File: src/rtl/transmission_scheduler.sv
// transmission_scheduler
// Round-robin time-division scheduler for the 8-channel select-line
// transmission datapath. Grants one requesting channel per slot and drives
// the datapath's A/B/C select lines with the granted channel index.
//
// Optional feature macro: TRANS_SCHED_PRIO0_EN
//   defined   : channel 0 wins every arbitration point it requests, without
//               moving the round-robin pointer.
//   undefined : pure round-robin, channel 0 has no special treatment.
module transmission_scheduler #(
    parameter int SLOT_CYCLES = 4   // cycles per grant, legal range 1..16
) (
    input  logic       clk,
    input  logic       rst,
    input  logic [7:0] iReq,
    output logic       A,
    output logic       B,
    output logic       C,
    output logic [7:0] oGrant,
    output logic       oValid,
    output logic       oLast
);

    // Slot counter runs from SLOT_CYCLES-1 down to 0
    localparam logic [3:0] CNT_LOAD = 4'(SLOT_CYCLES - 1);

    typedef enum logic {
        S_IDLE  = 1'b0,
        S_GRANT = 1'b1
    } state_t;

    state_t     r_state;
    state_t     w_state_nxt;
    logic [2:0] r_cur;
    logic [2:0] w_cur_nxt;
    logic [3:0] r_cnt;
    logic [3:0] w_cnt_nxt;
    logic [2:0] r_ptr;
    logic [2:0] w_ptr_nxt;
    logic [7:0] r_grant;
    logic [7:0] w_grant_nxt;
    logic       r_valid;
    logic       w_valid_nxt;

    logic       w_found;
    logic [2:0] w_winner;
    logic       w_ptr_upd;
    logic       w_last;

    // Round-robin search starting just after the last winner; the last
    // winner itself is visited last so it can only re-win when alone.
    always_comb begin
        logic [2:0] v_idx;
        v_idx     = '0;
        w_found   = 1'b0;
        w_winner  = r_ptr;
        w_ptr_upd = 1'b1;
        for (int unsigned i = 1; i <= 8; i++) begin
            v_idx = r_ptr + 3'(i);
            if (!w_found && iReq[v_idx]) begin
                w_found  = 1'b1;
                w_winner = v_idx;
            end
        end
`ifdef TRANS_SCHED_PRIO0_EN
        // Channel 0 overrides the rotation and leaves the pointer untouched
        if (iReq[0]) begin
            w_found   = 1'b1;
            w_winner  = 3'd0;
            w_ptr_upd = 1'b0;
        end
`endif
    end

    // Slot ends on counter expiry or when the holder drops its request
    assign w_last = (r_state == S_GRANT) && ((r_cnt == 4'd0) || !iReq[r_cur]);

    // Next-state and next-output decode
    always_comb begin
        w_state_nxt = r_state;
        w_cur_nxt   = r_cur;
        w_cnt_nxt   = r_cnt;
        w_ptr_nxt   = r_ptr;
        w_grant_nxt = r_grant;
        w_valid_nxt = r_valid;

        unique case (r_state)
            S_IDLE: begin
                if (w_found) begin
                    w_state_nxt = S_GRANT;
                    w_cur_nxt   = w_winner;
                    w_cnt_nxt   = CNT_LOAD;
                    w_grant_nxt = 8'b1 << w_winner;
                    w_valid_nxt = 1'b1;
                    if (w_ptr_upd) begin
                        w_ptr_nxt = w_winner;
                    end
                end
            end
            S_GRANT: begin
                if (!w_last) begin
                    w_cnt_nxt = r_cnt - 4'd1;
                end else if (w_found) begin
                    // Back-to-back slot, possibly to the same channel
                    w_state_nxt = S_GRANT;
                    w_cur_nxt   = w_winner;
                    w_cnt_nxt   = CNT_LOAD;
                    w_grant_nxt = 8'b1 << w_winner;
                    w_valid_nxt = 1'b1;
                    if (w_ptr_upd) begin
                        w_ptr_nxt = w_winner;
                    end
                end else begin
                    // Select lines keep their last value while idle
                    w_state_nxt = S_IDLE;
                    w_grant_nxt = '0;
                    w_valid_nxt = 1'b0;
                end
            end
            default: begin
                w_state_nxt = S_IDLE;
            end
        endcase
    end

    // State and output registers with synchronous reset
    always_ff @(posedge clk) begin
        if (rst) begin
            r_state <= S_IDLE;
            r_cur   <= '0;
            r_cnt   <= '0;
            r_ptr   <= 3'd7;
            r_grant <= '0;
            r_valid <= 1'b0;
        end else begin
            r_state <= w_state_nxt;
            r_cur   <= w_cur_nxt;
            r_cnt   <= w_cnt_nxt;
            r_ptr   <= w_ptr_nxt;
            r_grant <= w_grant_nxt;
            r_valid <= w_valid_nxt;
        end
    end

    assign A      = r_cur[2];
    assign B      = r_cur[1];
    assign C      = r_cur[0];
    assign oGrant = r_grant;
    assign oValid = r_valid;
    assign oLast  = w_last;

endmodule

File: config.mk
export PLATFORM = ihp-sg13g2
export DESIGN_NAME = transmission_scheduler
export DESIGN_NICKNAME = d
export VERILOG_FILES = /design/src/rtl/transmission_scheduler.sv
export SDC_FILE = /design/constraint.sdc
export NUM_CORES = 1
export LEC_CHECK = 0
export BUFFER_PORTS_ARGS = -buffer_cell sg13g2_buf_2
export CORE_MARGIN = 30
export CORE_UTILIZATION = 35
export DETAILED_ROUTE_END_ITERATION = 8
export GPL_TIMING_DRIVEN = 0
export PLACE_DENSITY = 0.55
export SYNTH_ARGS = -nofsm -noshare
export SYNTH_HDL_FRONTEND = slang
export SYNTH_SLANG_ARGS = --single-unit
File: constraint.sdc
create_clock -name clk -period 1.6 [get_ports clk]
set_input_delay 0.32 -clock clk [delete_from_list [all_inputs] [get_ports clk]]
set_output_delay 0.32 -clock clk [all_outputs]
set_load 0.02 [all_outputs]
== Word-level counts from Yosys, hierarchy flattened ==
Index checks and enable logic that the tools add are counted.
Word-level totals
  flip-flop bits (word level): 20
  input bits: 10
  output and inout bits: 13
  word-level logic and storage cells: 99
Operators by class
  add/subtract/negate cells: 8
  shift operators: 1
  reduce and logical (&&, ||, !) cells: 19
  $lt $le $gt $ge: 9
  multiplexer cells: 53
  bitwise operators: 1
  equal/unequal tests: 2
Operators by type and width (number)
  $lt 3x4->1 const B: 9
  $mux 3: 12
  $bmux 1 s3: 9
  $mux 8: 3
  $mux 1: 21
  $pmux 8 s2: 1
  $add 3x3->3 const B: 4
  $pmux 3 s2: 2
  $logic_and 1x1->1: 8
  $logic_not 1->1: 8
  $mux 4: 2
  $pmux 4 s2: 1
  $shl 1x3->8 const A: 1
  $add 3x2->3 const B: 2
  $logic_not 4->1: 1
  $pmux 1 s2: 2
  $sub 4x1->4 const B: 1
  $add 3x1->3 const B: 1
  $ne 2x1->1 const B: 1
  $ne 2x2->1 const B: 1
  $reduce_and 2->1: 1
  $logic_or 1x1->1: 1
  $not 1->1: 1

== Depth between registers and ports, before layout ==
Gate-level depths: netlist of the first run.
  depth in word-level cells: 29
  gate-level depth with buffers: 10
  mapped depth without buffers: 7

== Worst setup path before layout of the first run ==
OpenSTA, ideal clock, no wires.
  kind: register to register
  from: register r_ptr[0]
  to: register r_grant[0] (netlist: oGrant[0])
  setup slack: 0.044 ns
  arrival time: 1.437 ns
  library setup time: 0.119 ns
  buffers on the path: 2
  cell stages (with the launch flop): 10
  period minus slack after synthesis: 1.556 ns
  path through: dfrbpq_1 buf_16 buf_16 mux4_1 mux2_1 or3_1 nor3_2 nor2_2 and4_1 a21o_1
On the way
  longest elaborated chain between the ends: 29
  elaborated cells on any way between the ends: 60
RTL lines
  start, declared: RTL line 38  | logic [2:0] r_ptr;
  start signal, assigned: RTL line 139  | r_ptr <= w_ptr_nxt;
  $add 3x1->3: RTL line 59  | v_idx = r_ptr + 3'(i);
  $bmux 1 s3: RTL line 60  | if (!w_found && iReq[v_idx]) begin
  $mux 1 (implied by the code): RTL line 60
  $mux 1: RTL line 60
  $logic_not 1->1: RTL line 60
  $logic_and 1x1->1: RTL line 60
  $mux 1: RTL line 60
  $logic_not 1->1: RTL line 60
  [13 not listed]
  $mux 1: RTL line 60
  $logic_not 1->1: RTL line 60
  $logic_and 1x1->1: RTL line 60
  $mux 3: RTL line 60
  $shl 1x3->8: RTL line 93, 108
  $mux 8: RTL line 103  | end else if (w_found) begin
  $mux 8: RTL line 101  | if (!w_last) begin
  $pmux 8 s2: RTL line 87  | unique case (r_state)
  end signal, assigned: RTL line 140  | r_grant <= w_grant_nxt;
  end, declared: RTL line 40  | logic [7:0] r_grant;
Several ways; a longest one is shown, not always the timed one. The select of a mux whose other input is x is not followed.
A chain may end at the register's enable or synchronous reset.

== Worst setup path in the final report of the first run ==
  from: register r_ptr[0]
  to: register r_grant[5] (netlist: oGrant[5])
Same word-level chain as after synthesis.

==> reports/qor.txt, run 1 <==
FLOORPLANNING
--------------------------------------------------------------------------------------------------------
Vertical extent of the die                                                                        156 um
Count of boundary I/O pins                                                                            23
Number of placement rows                                                                              25
Placeable Area                                                                                  8980 um2
Horizontal die dimension                                                                          156 um
Effective utilization at floorplan                                                                 0.357
Total Die Area                                                                                24,200 um2
# Taps                                                                                                 0

CRITICAL PATH
--------------------------------------------------------------------------------------------------------
Crit path launch type                                                                          flip-flop
Cell repeated most along the worst path                                                     sg13g2_buf_16
Largest fanout of any net on the critical path                                                         8
Category of the critical setup timing path                                                  flip-flop to flip-flop
Required @ worst endpoint                                                                        1.67 ns
Nature of the critical path endpoint                                                           flip-flop
Max stage delay cell, worst path                                                            sg13g2_mux4_1
CP max stage delay                                                                               0.24 ns
CP cell instances                                                                           buf_16, buf_16, buf_16, mux4_1, mux2_1, or3_1, or4_1, a21oi_2, and2_1, a21o_1
Crit path DAT                                                                                    1.81 ns

STA
--------------------------------------------------------------------------------------------------------
Final Hold Vio Count                                                                                   0
Final total negative setup slack                                                                -1.78 ns
Unrepaired setup endpoints after global routing                                                     true
Least-Margin Pin Slew                                                                           0.195 ns
Final slew viol count                                                                                  0
Share of the clock period used by the worst path after layout                                       1.09
Shortest period the worst path allows                                                            1.74 ns
Hold WS                                                                                         0.286 ns
Max Clock Freq                                                                                   575 MHz
Clock Skew                                                                                    0.00866 ns
Pins over their fanout limit                                                                           0
Max transition margin                                                                              0.922
Least setup slack across all paths after layout                                                -0.139 ns
Number of failing setup endpoints in the final timing report                                          17

CELLS AND AREA
--------------------------------------------------------------------------------------------------------
Fraction of final layout cells sized beyond drive strength 1                                       0.201
Number of fillers in the final layout                                                                557
Storage element area                                                                             982 um2
# nets final                                                                                         290
Number of antenna diodes                                                                               0
Final Util                                                                                         0.445
P&R area growth vs syn                                                                             24.8%
Area taken by multi-input logic gates                                                           2040 um2

ROUTE
--------------------------------------------------------------------------------------------------------
Amount of wire on Metal4 after detailed routing                                                   182 um
Vias                                                                                               1,707
Highest routing layer actually used                                                               Metal4
DRT iter0 DRCs                                                                                        89
Metal2 Routed Length                                                                             3.65 mm
Vias/cell                                                                                           6.14
Wire length per cell                                                                             25.2 um
Aggregate routed wire length                                                                     7.02 mm
1st-pass router iterations                                                                             5
Antenna Violating Nets Remaining                                                                       0
Number of DRC violations after detailed routing                                                        0
Routed length on Metal3                                                                          3.19 mm

RUN STATUS
--------------------------------------------------------------------------------------------------------
Status                                                                                      finished, violations left
Violations in the final reports                                                             negative setup slack

SYNTHESIS
--------------------------------------------------------------------------------------------------------
Most instantiated flip-flop cell in the synthesis netlist                                   sg13g2_dfrbpq_1
Largest area contributor in the synthesized netlist                                         sg13g2_dfrbpq_1
Area share of the largest cell type after synthesis                                                0.306
Number of library cell types mapped by synthesis                                                      34
Yosys Warn Count                                                                                       1
Most numerous cell in the Yosys netlist                                                     sg13g2_dfrbpq_1
Biggest area contributors in the synthesized netlist                                        sg13g2_dfrbpq_1, sg13g2_mux4_1, sg13g2_mux2_1
Synthesized flop and latch total                                                                      20
Number of standard cells after synthesis                                                             200
Top cells by instance count after synthesis                                                 sg13g2_dfrbpq_1, sg13g2_a21oi_1, sg13g2_nand2_1
Synthesized area                                                                                3200 um2
Avg Inst Size Synth                                                                             16.0 um2
Part of the Yosys area used for sequential elements                                                0.306

PLACED DESIGN
--------------------------------------------------------------------------------------------------------
DPL Wire Length                                                                                  5.37 mm
Worst setup slack after placement                                                              -0.805 ns
Routability-driven placement congestion ratio                                                      0.511
Port Buffers                                                                                          22

POWER
--------------------------------------------------------------------------------------------------------
Peak ir drop on the vdd network                                                                  9.11 mV
Power density over the cells                                                                  817 nW/um2
Share of total power consumed by net switching                                                     0.367
Clock power frac                                                                                   0.071
Net Switching                                                                                    1.20 mW
Flop pwr share                                                                                     0.292
Cell leakage power                                                                                333 nW
P_int                                                                                            2.07 mW
Total power draw                                                                                 3.27 mW
Relative contribution of combinational cells to total power                                        0.638

GRT
--------------------------------------------------------------------------------------------------------
Wire length of the first global-routing pass                                                     10.8 mm
Overall routing resource usage                                                                    0.0387
Via count of the first global-routing pass                                                         1,752
Maximum number of pins on one net before global-route repair                                           9
Gr ovfl total                                                                                          0
Number of antenna violations at the first check in global routing                                      0

CLOCK NETWORK
--------------------------------------------------------------------------------------------------------
CTS Buffer Depth                                                                                       2
Max H-tree Level                                                                                       2
TritonCTS clock tree                                                                                done
Root buffer selected by CTS                                                                 sg13g2_buf_4
Total clock buffers created by CTS                                                                     5
Clock latency reported for the late side of the worst-skew pair                                  0.19 ns
Sink count of the clock tree                                                                          20
Post-CTS clock slew at the launch and capture registers of the worst setup and hold paths        0.04 ns

MIN PATH
--------------------------------------------------------------------------------------------------------
Class of the worst hold path                                                                flip-flop to flip-flop

JOB
--------------------------------------------------------------------------------------------------------
Max capacitance violation total                                                                        0

cell type report:
class,count,area share
sequential,20,0.245
timing repair buffer,55,0.149
clock buffer,5,0.0181
multi-input combinational,161,0.510
buffer,8,0.0286
inverter,9,0.0132
tie,20,0.0363
worst paths after layout:
kind	startpoint	end	slack, ns	cells after the start
worst min-delay path	r_cnt[3]$_SDFF_PP0_	r_cnt[3]$_SDFF_PP0_	0.29	2
worst max register to register	r_ptr[0]$_SDFFE_PP1P_	oGrant[5]$_SDFFE_PP0P_	-0.14	10
worst min register to register	r_cnt[3]$_SDFF_PP0_	r_cnt[3]$_SDFF_PP0_	0.29	2
worst max-delay path	r_ptr[0]$_SDFFE_PP1P_	oGrant[5]$_SDFFE_PP0P_	-0.14	10
layer usage:
metal | vias up | GRT usage
Metal1 | 902 | -
Metal2 | 777 | 0.0913
Metal3 | 28 | 0.0657
Metal4 | 0 | 0.000751
Metal5 | - | 0
power groups by stage:
stage	registers [mW]	clock network (mW)	logic, mW
detailed placement	0.957	0	1.80
finish	0.953	0.232	2.08
global route	0.966	0.252	2.25
floorplan	1.00	0	1.34
global placement	0.953	0	1.78
CTS	0.954	0.237	2.06
timing repair:
action / CTS / global route
setup buffers: 20 / 4
endpoints found under the setup margin: 20 / 19
pin swaps: 36 / 10
hold endpoints to repair: 0 / 0
hold buffers: 0 / 0
resized for setup: 27 / 0
kinds of logic after synthesis:
| family | Yosys count | synth area share |
|---|---|---|
| compound gates | 51 | 0.166 |
| other cells | 1 | 0.00227 |
| buf+inv | 18 | 0.0651 |
| xor+xnor | 3 | 0.0136 |
| simple gates | 81 | 0.231 |
| flops | 20 | 0.306 |
| mux | 26 | 0.216 |
cell usage in the layout, fill, tap and decap left out, drive strengths merged, types with 2 or more instances in the layout:
cell / synthesis / routed
xnor2: 3 / 3
nand4: 6 / 6
and2: 10 / 10
nand2: 16 / 16
nor2: 16 / 16
or3: 6 / 6
tiehi: 1 / 20
buf: 9 / 68
nand3: 5 / 5
nor3: 5 / 5
a221oi: 2 / 2
inv: 9 / 9
dfrbpq: 20 / 20
o21ai: 14 / 14
nand2b: 3 / 3
a22oi: 7 / 7
a21oi: 18 / 18
or2: 6 / 6
mux4: 11 / 11
mux2: 15 / 15
nor2b: 3 / 3
a21o: 10 / 10
sequential cells by signal (all words and copies together) (netlist names):
| register | cells |
|---|---|
| oGrant | 8 |
| oValid | 1 |
| r_cnt | 4 |
| r_cur | 3 |
| r_ptr | 3 |
| r_state | 1 |
stage by stage:
step | instance area (um2) | std cells
6_report | 4000 | 278
5_1_grt | 4000 | 278
3_5_place_dp | 3610 | 250
4_1_cts | 3970 | 274
2_1_floorplan | 3340 | 219
3_3_place_gp | 3540 | 241
worst max-delay path: cells and delay by family (launching register included):
family / cells / cell delay [ns]
AOI/OAI and AO/OA: 2 / 0.23
buffers and inverters: 3 / 0.23
DFF: 1 / 0.22
muxes: 2 / 0.37
and+or+nand+nor: 3 / 0.57
Power figures use the tool's default switching activity.
==> run 2, diff against run 1 <==
--- a/config.mk
+++ b/config.mk
@@ -5,7 +5,7 @@
 export SDC_FILE = /design/constraint.sdc
 export NUM_CORES = 1
 export LEC_CHECK = 0
-export BUFFER_PORTS_ARGS = -buffer_cell sg13g2_buf_2
+export BUFFER_PORTS_ARGS = -buffer_cell sg13g2_buf_4
 export CORE_MARGIN = 30
 export CORE_UTILIZATION = 35
 export DETAILED_ROUTE_END_ITERATION = 8
==> reports/qor.txt, run 2 (synthesis results as in run 1) <==
RUN STATUS
--------------------------------------------------------------------------------------------------------
Status                                                                                      finished, violations left
Violations in the final reports                                                             negative setup slack

STA
--------------------------------------------------------------------------------------------------------
Number of failing setup endpoints in the final timing report                                          17
Least-Margin Pin Slew                                                                           0.209 ns
Shortest period the worst path allows                                                            1.74 ns
Final total negative setup slack                                                                -1.57 ns
Clock Skew                                                                                    0.00354 ns
Max transition margin                                                                              0.917
Share of the clock period used by the worst path after layout                                       1.09
Final slew viol count                                                                                  0
Pins over their fanout limit                                                                           0
Least setup slack across all paths after layout                                                -0.137 ns
Final Hold Vio Count                                                                                   0
Max Clock Freq                                                                                   576 MHz
Unrepaired setup endpoints after global routing                                                     true

CRITICAL PATH
--------------------------------------------------------------------------------------------------------
Crit path DAT                                                                                    1.81 ns
Category of the critical setup timing path                                                  flip-flop to flip-flop
Nature of the critical path endpoint                                                           flip-flop
Largest fanout of any net on the critical path                                                         8
Crit path launch type                                                                          flip-flop
Required @ worst endpoint                                                                        1.67 ns

CLOCK NETWORK
--------------------------------------------------------------------------------------------------------
CTS Buffer Depth                                                                                       2
Root buffer selected by CTS                                                                 sg13g2_buf_4
TritonCTS clock tree                                                                                done
Post-CTS clock slew at the launch and capture registers of the worst setup and hold paths        0.04 ns
# hold bufs at CTS                                                                                     0
Sink count of the clock tree                                                                          20
Total clock buffers created by CTS                                                                     5
Clock latency reported for the late side of the worst-skew pair                                  0.19 ns
Max H-tree Level                                                                                       2

ROUTE
--------------------------------------------------------------------------------------------------------
Antenna Violating Nets Remaining                                                                       0
Number of DRC violations after detailed routing                                                        0
Aggregate routed wire length                                                                     7.12 mm
DRT iter0 DRCs                                                                                       121
Wire length per cell                                                                             24.7 um
Vias                                                                                               1,757
1st-pass router iterations                                                                             4
Vias/cell                                                                                           6.10

POWER
--------------------------------------------------------------------------------------------------------
Total power draw                                                                                 3.39 mW
Cell leakage power                                                                                321 nW
Power density over the cells                                                                  809 nW/um2
Peak ir drop on the vdd network                                                                  8.83 mV

PLACED DESIGN
--------------------------------------------------------------------------------------------------------
Port Buffers                                                                                          22
DPL Wire Length                                                                                  5.42 mm
Routability-driven placement congestion ratio                                                      0.514
Total cell area at the placement stage                                                          3730 um2

CELLS AND AREA
--------------------------------------------------------------------------------------------------------
Fraction of final layout cells sized beyond drive strength 1                                       0.212
P&R area growth vs syn                                                                             30.7%
Number of fillers in the final layout                                                                565
Number of antenna diodes                                                                               0
Top library cells by usage in the layout, fill and taps aside                               sg13g2_buf_1, sg13g2_buf_4, sg13g2_tiehi
Final Util                                                                                         0.466
# nets final                                                                                         300
Most common library cell in the layout ignoring fill and taps                               sg13g2_buf_1
Flip-flop count of the largest register after layout                                                   8
Storage element area                                                                             982 um2
Final design instance area without fill                                                         4190 um2
Area taken by multi-input logic gates                                                           2050 um2

JOB
--------------------------------------------------------------------------------------------------------
Max capacitance violation total                                                                        0

GRT
--------------------------------------------------------------------------------------------------------
Number of antenna violations at the first check in global routing                                      0
Gr ovfl total                                                                                          0
Maximum number of pins on one net before global-route repair                                           9
Via count of the first global-routing pass                                                         1,744
Top Usage Layer GRT                                                                               Metal2
Fraction of Metal4 tracks used by global routing                                                       0
Metal3 routing resource usage after global routing                                                0.0667
Overall routing resource usage                                                                    0.0405
Wire length of the first global-routing pass                                                     11.1 mm
Fraction of Metal2 tracks used by global routing                                                  0.0988

FLOORPLANNING
--------------------------------------------------------------------------------------------------------
Effective utilization at floorplan                                                                 0.357
Vertical extent of the die                                                                        156 um
Placeable Area                                                                                  8980 um2
Horizontal die dimension                                                                          156 um
Total Die Area                                                                                24,200 um2
Number of placement rows                                                                              25
Count of boundary I/O pins                                                                            23
# Taps                                                                                                 0

MIN PATH
--------------------------------------------------------------------------------------------------------
Class of the worst hold path                                                                flip-flop to flip-flop

[run 2: changes by cell type in the layout (fill, tap and decap cells not counted)]
cell / previous run / this run
sg13g2_nand2_2: 0 / 1
sg13g2_buf_1: 25 / 34
sg13g2_nor2_1: 14 / 13
sg13g2_or2_1: 6 / 5
sg13g2_nand2_1: 16 / 15
sg13g2_buf_8: 4 / 3
sg13g2_buf_2: 28 / 8
sg13g2_buf_4: 8 / 30
sg13g2_mux2_2: 1 / 2
sg13g2_mux2_1: 14 / 13
sg13g2_or2_2: 0 / 1
sg13g2_nor2_2: 2 / 3
[run 2: layout make-up]
cell class              instances  area share
plain buffers                   8      0.0273
clock buffers                   5      0.0173
multi-input cells             161       0.489
tie cells                      20      0.0346
flip-flops and latches         20       0.234
inverters                       9      0.0126
repair buffers                 65       0.185
[run 2: timing repair]
action,in CTS,in global routing
resized for setup,28,3
setup buffers,21,15
pin swaps,24,27
setup endpoints to repair,20,19
[run 2: routing by layer]
metal	routed length, um	vias up	share of wire
Metal1	-	918	-
Metal2	3590	793	0.50
Metal3	3230	46	0.45
Metal4	291	0	0.041
Metal5	0	-	0
[run 2: where the power goes]
group / internal (mW) / switching, mW
sequential: 0.884 / 0.0740
clock: 0.115 / 0.113
combinational: 1.16 / 1.04
[run 2: final timing paths]
check                        startpoint                     end  slack [ns]  cells past startpoint
hold reg to reg     r_cnt[3]$_SDFF_PP0_     r_cnt[3]$_SDFF_PP0_        0.28                      2
setup reg to reg  r_ptr[0]$_SDFFE_PP1P_  oGrant[4]$_SDFFE_PP0P_       -0.14                     11
setup / recovery  r_ptr[0]$_SDFFE_PP1P_  oGrant[4]$_SDFFE_PP0P_       -0.14                     11
hold / removal      r_cnt[3]$_SDFF_PP0_     r_cnt[3]$_SDFF_PP0_        0.28                      2
[run 2: worst max-delay path: stages, from the launching register on]
cell and delay, ns:
sg13g2_dfrbpq_2 0.22, sg13g2_buf_16 0.09, sg13g2_buf_16 0.07, sg13g2_buf_16 0.07, sg13g2_mux4_1 0.25, sg13g2_mux2_1 0.15
sg13g2_buf_4 0.09, sg13g2_nand2b_1 0.05, sg13g2_a21oi_2 0.09, sg13g2_or3_1 0.19, sg13g2_a221oi_1 0.22, sg13g2_a21o_1 0.15
[run 2: metrics by stage]
stage               std cells  worst slack, ns  hold WS (ns)
global placement          241           -0.277         0.276
finish                    288           -0.137         0.282
global route              288           -0.242         0.304
detailed placement        250           -0.812         0.274
floorplan                 219           0.0441         0.257
CTS                       274           -0.139         0.280
==> run 3, diff against run 2 <==
--- a/config.mk
+++ b/config.mk
@@ -11,6 +11,7 @@
 export DETAILED_ROUTE_END_ITERATION = 8
 export GPL_TIMING_DRIVEN = 0
 export PLACE_DENSITY = 0.55
+export SKIP_LAST_GASP = 1
 export SYNTH_ARGS = -nofsm -noshare
 export SYNTH_HDL_FRONTEND = slang
 export SYNTH_SLANG_ARGS = --single-unit
==> reports/qor.txt, run 3 (synthesis results as in run 1) <==
ROUTE
--------------------------------------------------------------------------------------------------------
Antenna Violating Nets Remaining                                                                       0
1st-pass router iterations                                                                             4
Amount of wire on Metal4 after detailed routing                                                   108 um
Highest routing layer actually used                                                               Metal4
Metal2 Routed Length                                                                             3.81 mm
Vias                                                                                               1,746
Wire length per cell                                                                             24.8 um
Vias/cell                                                                                           6.06
Routed length on Metal3                                                                          3.22 mm
Aggregate routed wire length                                                                     7.14 mm
Number of DRC violations after detailed routing                                                        0
DRT iter0 DRCs                                                                                       105

PLACED DESIGN
--------------------------------------------------------------------------------------------------------
Routability-driven placement congestion ratio                                                      0.514
DPL Wire Length                                                                                  5.42 mm
Port Buffers                                                                                          22

FLOORPLANNING
--------------------------------------------------------------------------------------------------------
# Taps                                                                                                 0
Total Die Area                                                                                24,200 um2
Vertical extent of the die                                                                        156 um
Placeable Area                                                                                  8980 um2
Effective utilization at floorplan                                                                 0.357
Count of boundary I/O pins                                                                            23
Horizontal die dimension                                                                          156 um
Number of placement rows                                                                              25

CRITICAL PATH
--------------------------------------------------------------------------------------------------------
Nature of the critical path endpoint                                                           flip-flop
Largest fanout of any net on the critical path                                                         8
Register-to-register setup slack                                                                -0.14 ns
Category of the critical setup timing path                                                  flip-flop to flip-flop
Crit path DAT                                                                                    1.82 ns
Crit path launch type                                                                          flip-flop
Required @ worst endpoint                                                                        1.67 ns

STA
--------------------------------------------------------------------------------------------------------
Max Clock Freq                                                                                   573 MHz
Least-Margin Pin Slew                                                                           0.210 ns
Final total negative setup slack                                                                -1.63 ns
Number of failing setup endpoints in the final timing report                                          17
Final Hold Vio Count                                                                                   0
Unrepaired setup endpoints after global routing                                                     true
Share of the clock period used by the worst path after layout                                       1.09
Shortest period the worst path allows                                                            1.74 ns
Final slew viol count                                                                                  0
Pins over their fanout limit                                                                           0
Clock Skew                                                                                    0.00370 ns
Max transition margin                                                                              0.916
Least setup slack across all paths after layout                                                -0.144 ns

CLOCK NETWORK
--------------------------------------------------------------------------------------------------------
Total clock buffers created by CTS                                                                     5
Clock latency reported for the late side of the worst-skew pair                                  0.19 ns
TritonCTS clock tree                                                                                done
Post-CTS clock slew at the launch and capture registers of the worst setup and hold paths        0.04 ns
Root buffer selected by CTS                                                                 sg13g2_buf_4
Sink count of the clock tree                                                                          20
Max H-tree Level                                                                                       2
# hold bufs at CTS                                                                                     0
CTS Buffer Depth                                                                                       2

GRT
--------------------------------------------------------------------------------------------------------
Via count of the first global-routing pass                                                         1,746
Wire length of the first global-routing pass                                                     11.2 mm
Gr ovfl total                                                                                          0
Number of antenna violations at the first check in global routing                                      0
Maximum number of pins on one net before global-route repair                                           9
Overall routing resource usage                                                                    0.0405

POWER
--------------------------------------------------------------------------------------------------------
Total power draw                                                                                 3.39 mW
Power density over the cells                                                                  810 nW/um2
Peak ir drop on the vdd network                                                                  8.78 mV
Cell leakage power                                                                                321 nW

CELLS AND AREA
--------------------------------------------------------------------------------------------------------
Top library cells by usage in the layout, fill and taps aside                               sg13g2_buf_1, sg13g2_buf_4, sg13g2_tiehi
Storage element area                                                                             982 um2
P&R area growth vs syn                                                                             30.7%
# nets final                                                                                         300
Number of antenna diodes                                                                               0
Number of fillers in the final layout                                                                565
Area taken by multi-input logic gates                                                           2050 um2
Flip-flop count of the largest register after layout                                                   8
Fraction of final layout cells sized beyond drive strength 1                                       0.212
Most common library cell in the layout ignoring fill and taps                               sg13g2_buf_1

MIN PATH
--------------------------------------------------------------------------------------------------------
Class of the worst hold path                                                                flip-flop to flip-flop

RUN STATUS
--------------------------------------------------------------------------------------------------------
Violations in the final reports                                                             negative setup slack
Status                                                                                      finished, violations left

JOB
--------------------------------------------------------------------------------------------------------
Max capacitance violation total                                                                        0

==> run 3: cell counts in the layout (fill, tap and decap cells not counted) <==
Identical to the previous run, type by type.
==> run 3: metrics by stage <==
step | instance area (um2) | util | worst slack (ns) | hold WS, ns | instances
global placement | 3660 | 0.408 | -0.277 | 0.276 | 241
CTS | 4080 | 0.454 | -0.139 | 0.280 | 274
global route | 4190 | 0.466 | -0.242 | 0.304 | 288
finish | 4190 | 0.466 | -0.144 | 0.284 | 288
floorplan | 3340 | - | 0.0441 | 0.257 | 219
detailed placement | 3730 | 0.415 | -0.812 | 0.274 | 250
==> run 3: what timing repair did <==
action                                  4_1_cts  5_1_grt
pin swaps                                    24       26
setup buffers                                21       15
resized for setup                            26        5
endpoints found under the setup margin       20       19
==> run 3: where the power goes <==
group          total [mW]  internal [mW]  switching [mW]
Combinational        2.21           1.16            1.05
Sequential          0.958          0.884          0.0744
Clock               0.228          0.115           0.113
==> run 3: worst paths after layout <==
| kind | start | to | cells after the start |
|---|---|---|---|
| max | r_ptr[0]$_SDFFE_PP1P_ | oGrant[4]$_SDFFE_PP0P_ | 11 |
| min | r_cnt[3]$_SDFF_PP0_ | r_cnt[3]$_SDFF_PP0_ | 2 |
| max reg2reg | r_ptr[0]$_SDFFE_PP1P_ | oGrant[4]$_SDFFE_PP0P_ | 11 |
| min reg2reg | r_cnt[3]$_SDFF_PP0_ | r_cnt[3]$_SDFF_PP0_ | 2 |
==> run 3: final cells by class <==
type                       instances  share of cell area
clock buffer                       5              0.0173
inverter                           9              0.0126
tie                               20              0.0346
sequential                        20               0.234
timing repair buffer              65               0.185
buffer                             8              0.0273
multi-input combinational        161               0.489
==> run 3: routing by layer <==
metal   vias to the layer above  track usage
Metal1                      919            -
Metal2                      791       0.0988
Metal3                       36       0.0668
Metal4                        0            0
Metal5                        -            0
==> run 3: critical path, stage by stage (launching register included) <==
cell and delay [ns]:
sg13g2_dfrbpq_2 0.22, sg13g2_buf_16 0.09, sg13g2_buf_16 0.07, sg13g2_buf_16 0.07
sg13g2_mux4_1 0.24, sg13g2_mux2_1 0.15, sg13g2_buf_4 0.09, sg13g2_nand2b_1 0.05
sg13g2_a21oi_2 0.09, sg13g2_or3_1 0.19, sg13g2_a221oi_1 0.22, sg13g2_a21o_1 0.15
